$ cat src/rtl/deinterleave_accumulator_if.sv
// deinterleave_accumulator_if
//   Bundles the two streaming handshakes of the deinterleave accumulator.
//   Lane input side: in_valid, in_ready, in_data (z lanes of W bits).
//   Drain output side: out_valid, out_ready, out_row, out_data (z lanes of AW bits).
//
//   Handshake rule (both sides): a beat transfers on a rising clk edge where
//   valid and ready are both high. The producer holds data stable while
//   valid is high and ready is low. Ready does not depend on valid.
//
//   Modports:
//     master - the environment: drives lane data and the drain ready.
//     slave  - the accumulator: accepts lane data and produces drain beats.
interface deinterleave_accumulator_if #(
    parameter int z  = 8,
    parameter int W  = 8,
    parameter int AW = 9,
    parameter int LS = 2
);
    logic              in_valid;
    logic              in_ready;
    logic [W*z-1:0]    in_data;
    logic              out_valid;
    logic              out_ready;
    logic [LS-1:0]     out_row;
    logic [AW*z-1:0]   out_data;

    modport master (
        output in_valid, in_data, out_ready,
        input  in_ready, out_valid, out_row, out_data
    );

    modport slave (
        input  in_valid, in_data, out_ready,
        output in_ready, out_valid, out_row, out_data
    );
endinterface

$ cat src/rtl/deinterleave_accumulator.sv
// deinterleave_accumulator
//   Backward counterpart of the sweep-change interleaver. Over fo sweeps of
//   p/z beats each, lane k of every beat is added into bank k at the row the
//   forward interleaver read it from: (chunk[k + z*sweep] + c_low) mod p/z.
//   After the last beat the p sums are drained in natural neuron order,
//   z lanes per beat (row r, lane k = neuron r*z + k).
//
//   Parameters: fo (sweeps, power of 2, >= 2), p (neurons), z (lanes),
//               W (signed lane input width), AW (signed accumulator width).
//   Ports:
//     clk        rising-edge clock
//     reset      asynchronous active-low reset
//     sweepstart permutation seed, chunk j = bits [j*LS +: LS]; latched on start
//     start      begin a junction; honoured only in IDLE
//     busy       high whenever the FSM is not IDLE
//     done       one-cycle pulse after the final drain beat
//     dbg_state  current FSM state (IDLE=0, ACCUM=1, DRAIN=2)
//     bus        slave side of deinterleave_accumulator_if (lane in / drain out)
//
//   Build option: define SATURATE_EN to clamp each per-lane add to the AW-bit
//   signed range; otherwise adds wrap modulo 2^AW.
module deinterleave_accumulator #(
    parameter int fo = 2,
    parameter int p  = 32,
    parameter int z  = 8,
    parameter int W  = 8,
    parameter int AW = W + $clog2(fo),
    localparam int LS = $clog2(p / z)
) (
    input  logic                 clk,
    input  logic                 reset,
    input  logic [LS*fo*z-1:0]   sweepstart,
    input  logic                 start,
    output logic                 busy,
    output logic                 done,
    output logic [1:0]           dbg_state,
    deinterleave_accumulator_if.slave bus
);
    localparam int RN  = p / z;
    localparam int CI  = $clog2(fo * p / z);
    localparam int SW  = ((AW > W) ? AW : W) + 1;

    localparam logic [1:0] S_IDLE  = 2'd0;
    localparam logic [1:0] S_ACCUM = 2'd1;
    localparam logic [1:0] S_DRAIN = 2'd2;

    localparam logic signed [SW-1:0] MAXV = {{(SW-AW+1){1'b0}}, {(AW-1){1'b1}}};
    localparam logic signed [SW-1:0] MINV = {{(SW-AW+1){1'b1}}, {(AW-1){1'b0}}};

    logic [1:0]            state;
    logic [CI-1:0]         c;
    logic [LS-1:0]         r;
    logic [LS*fo*z-1:0]    seed;
    logic                  done_q;
    logic signed [AW-1:0]  acc [z][RN];
    logic [LS-1:0]         row_sel [z];
    logic [CI-LS-1:0]      sweep;
    logic                  last_beat;
    logic [AW*z-1:0]       out_data_c;

    // Add one sign-extended lane value to an accumulator in a width that
    // cannot overflow, then either clamp or wrap back to AW bits.
    function automatic logic signed [AW-1:0] add_lane(
        input logic signed [AW-1:0] a,
        input logic signed [W-1:0]  b
    );
        logic signed [SW-1:0] sum;
        sum = $signed({{(SW-AW){a[AW-1]}}, a}) + $signed({{(SW-W){b[W-1]}}, b});
`ifdef SATURATE_EN
        if (sum > MAXV) begin
            return MAXV[AW-1:0];
        end else if (sum < MINV) begin
            return MINV[AW-1:0];
        end else begin
            return sum[AW-1:0];
        end
`else
        return sum[AW-1:0];
`endif
    endfunction

    assign sweep     = c[CI-1:LS];
    assign last_beat = (c == CI'(fo * RN - 1));

    // Scatter row per lane; the LS-bit add wraps naturally mod p/z, so each
    // lane visits every row exactly once per sweep.
    always_comb begin
        for (int k = 0; k < z; k++) begin
            row_sel[k] = seed[(k + z * int'(sweep)) * LS +: LS] + c[LS-1:0];
        end
    end

    always_ff @(posedge clk or negedge reset) begin
        if (!reset) begin
            state  <= S_IDLE;
            c      <= '0;
            r      <= '0;
            seed   <= '0;
            done_q <= 1'b0;
            for (int k = 0; k < z; k++) begin
                for (int j = 0; j < RN; j++) begin
                    acc[k][j] <= '0;
                end
            end
        end else begin
            done_q <= 1'b0;
            case (state)
                S_IDLE: begin
                    if (start) begin
                        seed  <= sweepstart;
                        c     <= '0;
                        r     <= '0;
                        state <= S_ACCUM;
                        for (int k = 0; k < z; k++) begin
                            for (int j = 0; j < RN; j++) begin
                                acc[k][j] <= '0;
                            end
                        end
                    end
                end
                S_ACCUM: begin
                    if (bus.in_valid) begin
                        for (int k = 0; k < z; k++) begin
                            acc[k][row_sel[k]] <= add_lane(acc[k][row_sel[k]],
                                                           bus.in_data[k*W +: W]);
                        end
                        // c wraps to 0 after the last beat since fo*p/z is a power of 2.
                        c <= c + 1'b1;
                        if (last_beat) begin
                            state <= S_DRAIN;
                        end
                    end
                end
                S_DRAIN: begin
                    if (bus.out_ready) begin
                        if (r == LS'(RN - 1)) begin
                            r      <= '0;
                            done_q <= 1'b1;
                            state  <= S_IDLE;
                        end else begin
                            r <= r + 1'b1;
                        end
                    end
                end
                default: state <= S_IDLE;
            endcase
        end
    end

    // Drain data is a select of registered sums by the registered row index,
    // so it is stable for as long as the row is held; zero outside DRAIN.
    always_comb begin
        out_data_c = '0;
        if (state == S_DRAIN) begin
            for (int k = 0; k < z; k++) begin
                out_data_c[k*AW +: AW] = acc[k][r];
            end
        end
    end

    assign bus.in_ready  = (state == S_ACCUM);
    assign bus.out_valid = (state == S_DRAIN);
    assign bus.out_row   = r;
    assign bus.out_data  = out_data_c;
    assign busy          = (state != S_IDLE);
    assign done          = done_q;
    assign dbg_state     = state;
endmodule
$ cat src/flat_wrapper.sv
// flat-port wrapper written by rule: the top's interface ports become plain ports
module deinterleave_accumulator_flat 
#(
    parameter int fo = 2,
    parameter int p  = 32,
    parameter int z  = 8,
    parameter int W  = 8,
    parameter int AW = W + $clog2(fo),
    localparam int LS = $clog2(p / z)
)
  (clk, reset, sweepstart, start, busy, done, dbg_state, bus_in_valid, bus_in_data, bus_out_ready, bus_in_ready, bus_out_valid, bus_out_row, bus_out_data);
  deinterleave_accumulator_if #(.z(z), .W(W), .AW(AW)) bus_i ();
  input  logic clk;
  input  logic reset;
  input  logic [LS*fo*z-1:0] sweepstart;
  input  logic start;
  output logic busy;
  output logic done;
  output logic [1:0] dbg_state;
  input wire logic [$bits(bus_i.in_valid)-1:0] bus_in_valid;
  input wire logic [$bits(bus_i.in_data)-1:0] bus_in_data;
  input wire logic [$bits(bus_i.out_ready)-1:0] bus_out_ready;
  output wire logic [$bits(bus_i.in_ready)-1:0] bus_in_ready;
  output wire logic [$bits(bus_i.out_valid)-1:0] bus_out_valid;
  output wire logic [$bits(bus_i.out_row)-1:0] bus_out_row;
  output wire logic [$bits(bus_i.out_data)-1:0] bus_out_data;
  assign bus_i.in_valid = bus_in_valid;
  assign bus_i.in_data = bus_in_data;
  assign bus_i.out_ready = bus_out_ready;
  assign bus_in_ready = bus_i.in_ready;
  assign bus_out_valid = bus_i.out_valid;
  assign bus_out_row = bus_i.out_row;
  assign bus_out_data = bus_i.out_data;
  deinterleave_accumulator #(.fo(fo), .p(p), .z(z), .W(W), .AW(AW)) u_core (.clk(clk), .reset(reset), .sweepstart(sweepstart), .start(start), .busy(busy), .done(done), .dbg_state(dbg_state), .bus(bus_i));
endmodule
$ cat config.mk
export PLATFORM = asap7
export DESIGN_NAME = deinterleave_accumulator_flat
export DESIGN_NICKNAME = d
export VERILOG_FILES = /design/src/rtl/deinterleave_accumulator_if.sv /design/src/rtl/deinterleave_accumulator.sv /design/src/flat_wrapper.sv
export SDC_FILE = /design/constraint.sdc
export NUM_CORES = 1
export LEC_CHECK = 0
export BUFFER_PORTS_ARGS = -buffer_cell BUFx2_ASAP7_75t_R
export CAP_MARGIN = 20
export CORE_MARGIN = 1
export CORE_UTILIZATION = 67
export CORNER = WC
export CTS_BUF_LIST = BUFx8_ASAP7_75t_R
export DETAILED_ROUTE_END_ITERATION = 8
export HOLD_SLACK_MARGIN = 8.0
export PLACE_DENSITY = 0.95
export SYNTH_ARGS = -nofsm -noshare
export SYNTH_HDL_FRONTEND = slang
export SYNTH_SLANG_ARGS = --single-unit
$ cat constraint.sdc
# times in ps, capacitances in fF
create_clock -name clk -period 3000 [get_ports clk]
set_input_delay 150 -clock clk [delete_from_list [all_inputs] [get_ports clk]]
set_output_delay 150 -clock clk [all_outputs]
set_load 0.5 [all_outputs]
==> impl_metrics.ini, run 1 <==
[cts]
cts_sinks = 328
h-tree-depth = 2
cts_tree = built
clk_pin_slew_ps = 22
cts_setup_buffers = 0
cts_resized = 0
cts_buffers = 41
root_buffer = BUFx8
clkLatencyLatePin_ps = 121
holdBufCountCts = 0
clk_path_buf_depth = 3

[logic_synthesis]
yosysSeqAreaShare_pct = 37.6
syn_avg_cell_area_um2 = 0.142
syn_area_um2 = 331
ys_ff_latch = 328
synthFlopType = DFFASRHQNx1
syn-instance-count = 2331
yosys_warnings = 1
async_reset_ff_share_pct = 100
ys_types = 41

[detailed_routing]
totalWireLength_um = 7530
wl_m2_um = 2140
drtPass1Iterations = 4
drtAntennaViolNets = 0
dr_wl_m3_um = 3870
via_per_inst = 8.52
drcViolationCount = 0
vias = 24700
m4WireLength_um = 1320
drtIter0Drc = 768
wl_per_cell_um = 2.59

[setup_path]
r2r-start = u_core.c[0]
critPathMaxFanout = 12
crit_chain = INVx1 > BUFx2 > XNOR2x2 > AND2x2 > AO21x1 > AND2x2 > AO21x1 > NOR2x1 > INVx1 > FAx1 > AND2x2 > OA31x2 > OR3x1 > AND5x1 > AO21x1 > OA211x2 > AO22x1 > XNOR2x2 > OAI22x1
worst-path-stages = 19
critPathMaxStageDelay_ps = 163
start_kind = flip-flop
r2r-end = u_core.acc[152]
r2r_cells = 19
critPathArrivalTime_ps = 1231
rrSetupSlack_ps = 1848
crit_slowest_cell = DFFASRHQNx1
end_kind = flip-flop
critPathCapture = u_core.acc[152]
path_buf_inv = 3
startpoint = u_core.c[0]
path_class = reg -> reg
crit_family = compound AO/OA/AOI/OAI gates
critPathRequiredTime_ps = 3079

[finish]
design_area_um2 = 361
antennaDiodeCount = 0
layout_common_cells = DFFASRHQNx1, TIEHIx1, OAI22x1, NAND2x1, INVx1
finalNetCount = 2832
syn2layout_area_growth_pct = 9.23
stdcell_count = 2904
fill_cells = 2201
drive_gt1_share_pct = 33.1

[global_route]
grt_max_degree = 91
grt-ovfl-total = 0
grt_pass1_vias = 22300
grt_usage_pct = 15.3
grt_pass1_wl_um = 11700

[timing]
fin_worst_skew_ps = 7.48
slew_headroom_pct = 16.9
setup_tns_ps = 0
fin_crit_ps = 1152
fin_crit_sh_pct = 38.4
finalSetupViolCount = 0
rsz0062_at_grt = false
hold_violations = 0
fmax_mhz = 868
drv_slew = 0
tightest_slew_ps = 266

[floorplan]
die_area_um2 = 587
start_util_pct = 67.3
core_area_um2 = 491
rows = 82
die_y_um = 24.2
io-pin-count = 181
die_w_um = 24.2

[min_path]
hold_path_class = in -> async

[job]
drv_cap = 0

[placed_design]
dp_hpwl_um = 5170
place_congestion = 0.609
io_buffers = 180
place_inst = 2836
dpl-instance-area_um2 = 351

[outcome]
status = finished clean
[metrics by stage]
stage                     hold slack [ps]  worst slack, ps  util [%]
final                                41.1             1848      73.6
after global routing                 44.7             1815      73.6
after CTS                            53.2             1857      73.6
after detailed placement             82.7             1862      71.5
after global placement               82.2             1884      71.5
after floorplan                      80.1             1936         -
[layout make-up]
type                    count  area [um2]  area share, %
clock buffers              55        9.62           2.66
clock inverters            13       0.569          0.157
inverters                 207        9.11           2.52
multi-input cells        1612         184           50.9
flip-flops and latches    328         124           34.4
well taps                 164        4.78           1.32
tie cells                 328        14.3           3.97
repair buffers            197        14.9           4.11
[sequential cells by signal (all words and copies together) (netlist names)]
signal              cells
u_core.c                3
u_core.acc            288
u_core.done             1
u_core.bus.out_row      2
u_core.seed            32
u_core.dbg_state        2
[synthesized netlist by cell type (31+ instances only)]
library cell,number,area [um2]
AND2x2,111,9.71
AO21x1,162,14.2
BUFx2,176,12.8
DFFASRHQNx1,328,124
INVx1,206,9.01
MAJx2,34,4.46
NAND2x1,278,24.3
NOR2x1,63,5.51
OA211x2,212,24.7
OA21x2,106,10.8
OAI22x1,293,42.7
OR2x2,31,2.71
OR3x1,54,4.72
XNOR2x2,101,16.2
XOR2x2,31,4.97
[kinds of logic after synthesis]
family / synth area share (%)
xor gates and xnor gates: 6.61
and+or+nand+nor: 15.5
adders and majority gates: 2.34
other: 0.0132
buffers and inverters: 6.87
AOI/OAI and AO/OA: 31.1
DFF: 37.6
[layer usage]
metal | up-vias | share of wire, % | global-route usage, %
M3 | 2443 | 51 | 32.7
M5 | 8 | 2.5 | 2.37
M2 | 13400 | 28 | 35.2
M1 | 8614 | - | -
M7 | - | 0 | 0
M6 | 0 | 0.013 | 0
M4 | 238 | 18 | 4.38
[worst min-delay path by stage]
stage                         from              end  slack [ps]
floorplan           u_core.acc[43]   u_core.acc[43]          80
global placement    u_core.acc[18]   u_core.acc[18]          82
detailed placement  u_core.acc[42]   u_core.acc[42]          83
CTS                          reset  u_core.acc[170]          53
global route                 reset  u_core.acc[170]          45
finish                       reset  u_core.acc[170]          41
Power of run 1 is left out: the tool's default activity adds up to more than one toggle a clock period on the data nets, which glitch-free logic cannot reach.
==> inputs of run 2 (changes only) <==
Settings changed: ABC_AREA set to 1, CORE_UTILIZATION 67 to 64.
Clock period 3000 ps to 1170 ps, I/O delays scaled along.
==> impl_metrics.ini, run 2 <==
[finish]
reg_top3 = u_core.acc (288), u_core.seed (32), u_core.c (3)
drive_gt1_share_pct = 13.1
seq_area_um2 = 124
final_common_cell = OAI21x1
antennaDiodeCount = 0
finalNetCount = 4176
multi_input_area_um2 = 269
syn2layout_area_growth_pct = 8.84
regMostFlops = u_core.acc
largest_register_ffs = 288
layout_common_cells = OAI21x1, NAND2x1, INVx1, AO21x1, NOR2x1
finish.utilization_pct = 70.7
fill_cells = 3067

[timing]
drv_slew = 0
hold_violations = 0
finalSetupViolCount = 0
fin_crit_sh_pct = 88.9
fin_crit_ps = 1040
fmax_mhz = 961
rsz0062_at_grt = false
slew_headroom_pct = 10.2
tightest_slew_ps = 287
fin_worst_skew_ps = 8.05
setup_tns_ps = 0

[floorplan]
core_area_um2 = 663
rows = 95
die_w_um = 27.9
die_y_um = 27.9
start_util_pct = 64.9
io-pin-count = 181
die_area_um2 = 781

[detailed_routing]
dr.max_layer_used = M6
totalWireLength_um = 10400
vias = 34300
via_per_inst = 7.92
drtAntennaViolNets = 0
drtIter0Drc = 705
m4WireLength_um = 1790
dr_wl_m3_um = 5260
wl_m2_um = 2950
drcViolationCount = 0
wl_per_cell_um = 2.40
drtPass1Iterations = 4

[global_route]
grt_max_degree = 88
grt_usage_pct = 15.7
grt_pass1_wl_um = 16200
grt_pass1_vias = 31500
grt-ovfl-total = 0

[logic_synthesis]
yosys_warnings = 1
yosysSeqAreaShare_pct = 28.9
synth_compound_area_share_pct = 36.8
synth.area.top_cells = DFFASRHQNx1, OAI21x1, NAND2x1, AO21x1, NOR2x1
yosys.area.top_type_share_pct = 28.9
syn-instance-count = 3586
syn_area_um2 = 431
syn_avg_cell_area_um2 = 0.120
synth.most_common_cell = OAI21x1
synthAdderAreaFrac_pct = 0.758
ys_ff_latch = 328
synth-xor-area-share_pct = 1.86
synth_common_cells = OAI21x1, NAND2x1, INVx1, AO21x1, NOR2x1
synth_comb_area_leader = compound AO/OA/AOI/OAI gates
ys_types = 33
async_reset_ff_share_pct = 100
yosys.area.top_type = DFFASRHQNx1
synth-simple-area-share_pct = 23.0
synthFlopType = DFFASRHQNx1

[job]
drv_cap = 0

[min_path]
hold_path_class = in -> async

[setup_path]
critPathMaxFanout = 65
critPathRequiredTime_ps = 1258
path_class = reg -> reg
critPathArrivalTime_ps = 1128
crit_slowest_cell = AOI21x1
path_buf_inv = 3
critPathMaxStageDelay_ps = 120
crit_chain = BUFx6f > NOR2x1 > INVx1 > AOI21x1 > OAI21x1 > NAND2x2 > OA211x2 > AO21x1 > OR2x2 > FAx1 > NOR2x1 > INVx1 > NAND3x1 > AOI21x1 > AO21x1 > XOR2x2 > OAI21x1
crit_family = compound AO/OA/AOI/OAI gates
end_kind = flip-flop
start_kind = flip-flop

[cts]
cts_setup_buffers = 0
clk_path_buf_depth = 3
clkLatencyLatePin_ps = 124
clk_pin_slew_ps = 22
cts_buffers = 43
holdBufCountCts = 68
h-tree-depth = 2
cts_tree = built
root_buffer = BUFx8
cts_sinks = 328

[placed_design]
place_congestion = 0.637
io_buffers = 180
dp_hpwl_um = 7470

[outcome]
status = finished clean
-- run 2: logic make-up (layout without fill, tap and decap cells) --
kind of cell,count (synthesis),count (layout)
AO/OA/AOI/OAI,1432,1432
flip-flops,328,328
adder cells (fa/ha/maj),16,16
buffers and inverters,682,859
XOR/XNOR,50,50
AND/OR/NAND/NOR,1077,1077
other,1,328
-- run 2: worst register-to-register path: cells and delay by family (launching register included) --
family / cells / stage delay (ps)
buffers and inverters: 3 / 131
flip-flops: 1 / 109
XOR/XNOR: 1 / 54
adder cells (fa/ha/maj): 1 / 49
AO/OA/AOI/OAI: 7 / 398
AND/OR/NAND/NOR: 5 / 263
-- run 2: final timing paths --
kind                                         end  depth (start not counted)            start  slack, ps
max                               u_core.acc[24]                         17      u_core.c[2]        130
min                              u_core.acc[287]                          3            reset         10
max reg2reg                       u_core.acc[24]                         17      u_core.c[2]        130
min reg2reg                      u_core.acc[182]                          1  u_core.acc[182]         91
max in group asynchronous        u_core.acc[110]                          4            reset        912
min in group clk           u_core.bus.out_row[1]                          4    bus_out_ready         17
-- run 2: cell type report --
class | instances | share of cell area, %
repair buffers | 303 | 4.87
inverters | 480 | 4.52
multi-input cells | 2575 | 57.3
well taps | 238 | 1.48
tie cells | 328 | 3.06
flip-flops and latches | 328 | 26.5
clock buffers | 52 | 1.94
clock inverters | 24 | 0.267
-- run 2: metrics by stage --
step                      worst slack, ps  std cells  instance area, um2  hold WS [ps]
after floorplan                       298       3913                 445          30.3
after global placement                160       4183                 453          89.4
after detailed placement              143       4183                 453          89.9
after CTS                             139       4327                 469          9.47
after global routing                 94.1       4328                 469          9.49
final                                 130       4328                 469          9.81
-- run 2: layer usage --
metal,global-route usage [%],vias up
M7,0,-
M1,-,12400
M3,33.3,3243
M5,3.70,4
M6,0,0
M2,35.2,18200
M4,4.59,378
Power of run 2 is left out for the same reason.
==> inputs of run 3 (changes only) <==
Settings changed: CORE_UTILIZATION 64 to 67.
Clock period 1170 ps to 1250 ps, I/O delays scaled along.
==> impl_metrics.ini, run 3 (synthesis results as in run 2) <==
[outcome]
status = finished clean

[min_path]
whs_path_depth = 4
hold_path_class = in -> reg

[cts]
clkLatencyLatePin_ps = 122
holdBufCountCts = 67
root_buffer = BUFx8
cts_buffers = 41
cts_sinks = 328
clk_path_buf_depth = 3
cts_tree = built
h-tree-depth = 2
clk_pin_slew_ps = 23
cts_setup_buffers = 0

[floorplan]
core_area_um2 = 636
die_w_um = 27.4
die_area_um2 = 748
die_y_um = 27.4
io-pin-count = 181
rows = 93
start_util_pct = 67.7

[setup_path]
worst-path-stages = 19
critPathRequiredTime_ps = 1338
r2r_cells = 19
end_kind = flip-flop
path_buf_inv = 4
critPathArrivalTime_ps = 1111
path_class = reg -> reg
critPathMaxStageDelay_ps = 102
crit_chain = BUFx5 > NOR2x1 > INVx1 > AOI21x1 > BUFx2 > NOR2x2 > NAND2x1 > OA211x2 > AO21x1 > OR2x2 > FAx1 > NOR2x1 > INVx1 > AOI21x1 > OAI21x1 > NAND3x1 > AOI21x1 > OAI21x1 > NAND2x1
crit_family = simple AND/OR/NAND/NOR gates
start_kind = flip-flop
critPathMaxFanout = 49
crit_path_frequent_cell = AOI21x1
crit_slowest_cell = DFFASRHQNx1

[global_route]
grt_max_degree = 86
grt_pass1_wl_um = 16300
grt-ovfl-total = 0
grt_pass1_vias = 31600
grt_usage_pct = 16.8

[finish]
drive_gt1_share_pct = 13.0
regMostFlops = u_core.acc
fill_cells = 2934
largest_register_ffs = 288
reg_top3 = u_core.acc (288), u_core.seed (32), u_core.c (3)
antennaDiodeCount = 0
final_common_cell = OAI21x1
layout_common_cells = OAI21x1, NAND2x1, INVx1, AO21x1, NOR2x1
syn2layout_area_growth_pct = 8.65
finalNetCount = 4173

[job]
drv_cap = 0

[placed_design]
place_congestion = 0.613
dp_hpwl_um = 7480
io_buffers = 180

[timing]
fin_worst_skew_ps = 8.71
tightest_slew_ps = 272
hold_violations = 0
fmax_mhz = 978
slew_headroom_pct = 14.9
fin_crit_sh_pct = 81.8
fin_crit_ps = 1023
drv_slew = 0
finalSetupViolCount = 0
setup_tns_ps = 0
rsz0062_at_grt = false

[detailed_routing]
vias = 34300
drtPass1Iterations = 5
drtAntennaViolNets = 0
via_per_inst = 7.97
drcViolationCount = 0
totalWireLength_um = 10400
drtIter0Drc = 708
wl_per_cell_um = 2.41
-- run 3: area by class of cell --
type                            count  area (um2)  area share [%]
Sequential cell                   328         124            26.6
Timing Repair Buffer              302        22.8            4.88
Tap cell                          233        6.79            1.45
Clock buffer                       51        8.92            1.91
Multi-Input combinational cell   2575         269            57.4
Clock inverter                     13       0.729           0.156
Inverter                          480        21.2            4.53
Tie cell                          328        14.3            3.06
-- run 3: worst paths after layout --
kind	from	end	slack, ps
min in group asynchronous	reset	u_core.acc[192]	29
worst max-delay path	u_core.c[2]	u_core.acc[62]	227
worst min-delay path	bus_out_ready	u_core.dbg_state[1]	14
max in group asynchronous	reset	u_core.acc[119]	964
worst min register to register	u_core.acc[137]	u_core.acc[137]	91
worst max register to register	u_core.c[2]	u_core.acc[62]	227
-- run 3: metrics by stage --
stage / area [um2] / setup WS, ps / hold WS [ps] / instances / utilization [%]
global placement: 453 / 264 / 84.9 / 4178 / 71.3
finish: 468 / 227 / 13.7 / 4310 / 73.6
global route: 468 / 196 / 9.49 / 4310 / 73.6
detailed placement: 453 / 240 / 83.7 / 4178 / 71.3
floorplan: 445 / 378 / 34.3 / 3913 / -
CTS: 468 / 235 / 8.78 / 4309 / 73.6
-- run 3: metal layers --
layer | global-route usage [%] | up-vias | routed length, um
M4 | 3.92 | 325 | 1860
M1 | - | 12400 | -
M5 | 3.54 | 6 | 335
M2 | 38.6 | 18300 | 2900
M3 | 35.8 | 3287 | 5270
M7 | 0.0377 | - | 0
M6 | 0.0420 | 0 | 4
-- run 3: worst reg2reg max path, delay by kind of cell, from the launching register on --
kind,cells,stage delay (ps)
buffers and inverters,4,233
flip-flops,1,102
AO/OA/AOI/OAI,7,255
AND/OR/NAND/NOR,7,330
adder cells (fa/ha/maj),1,70
Power of run 3 is left out for the same reason.
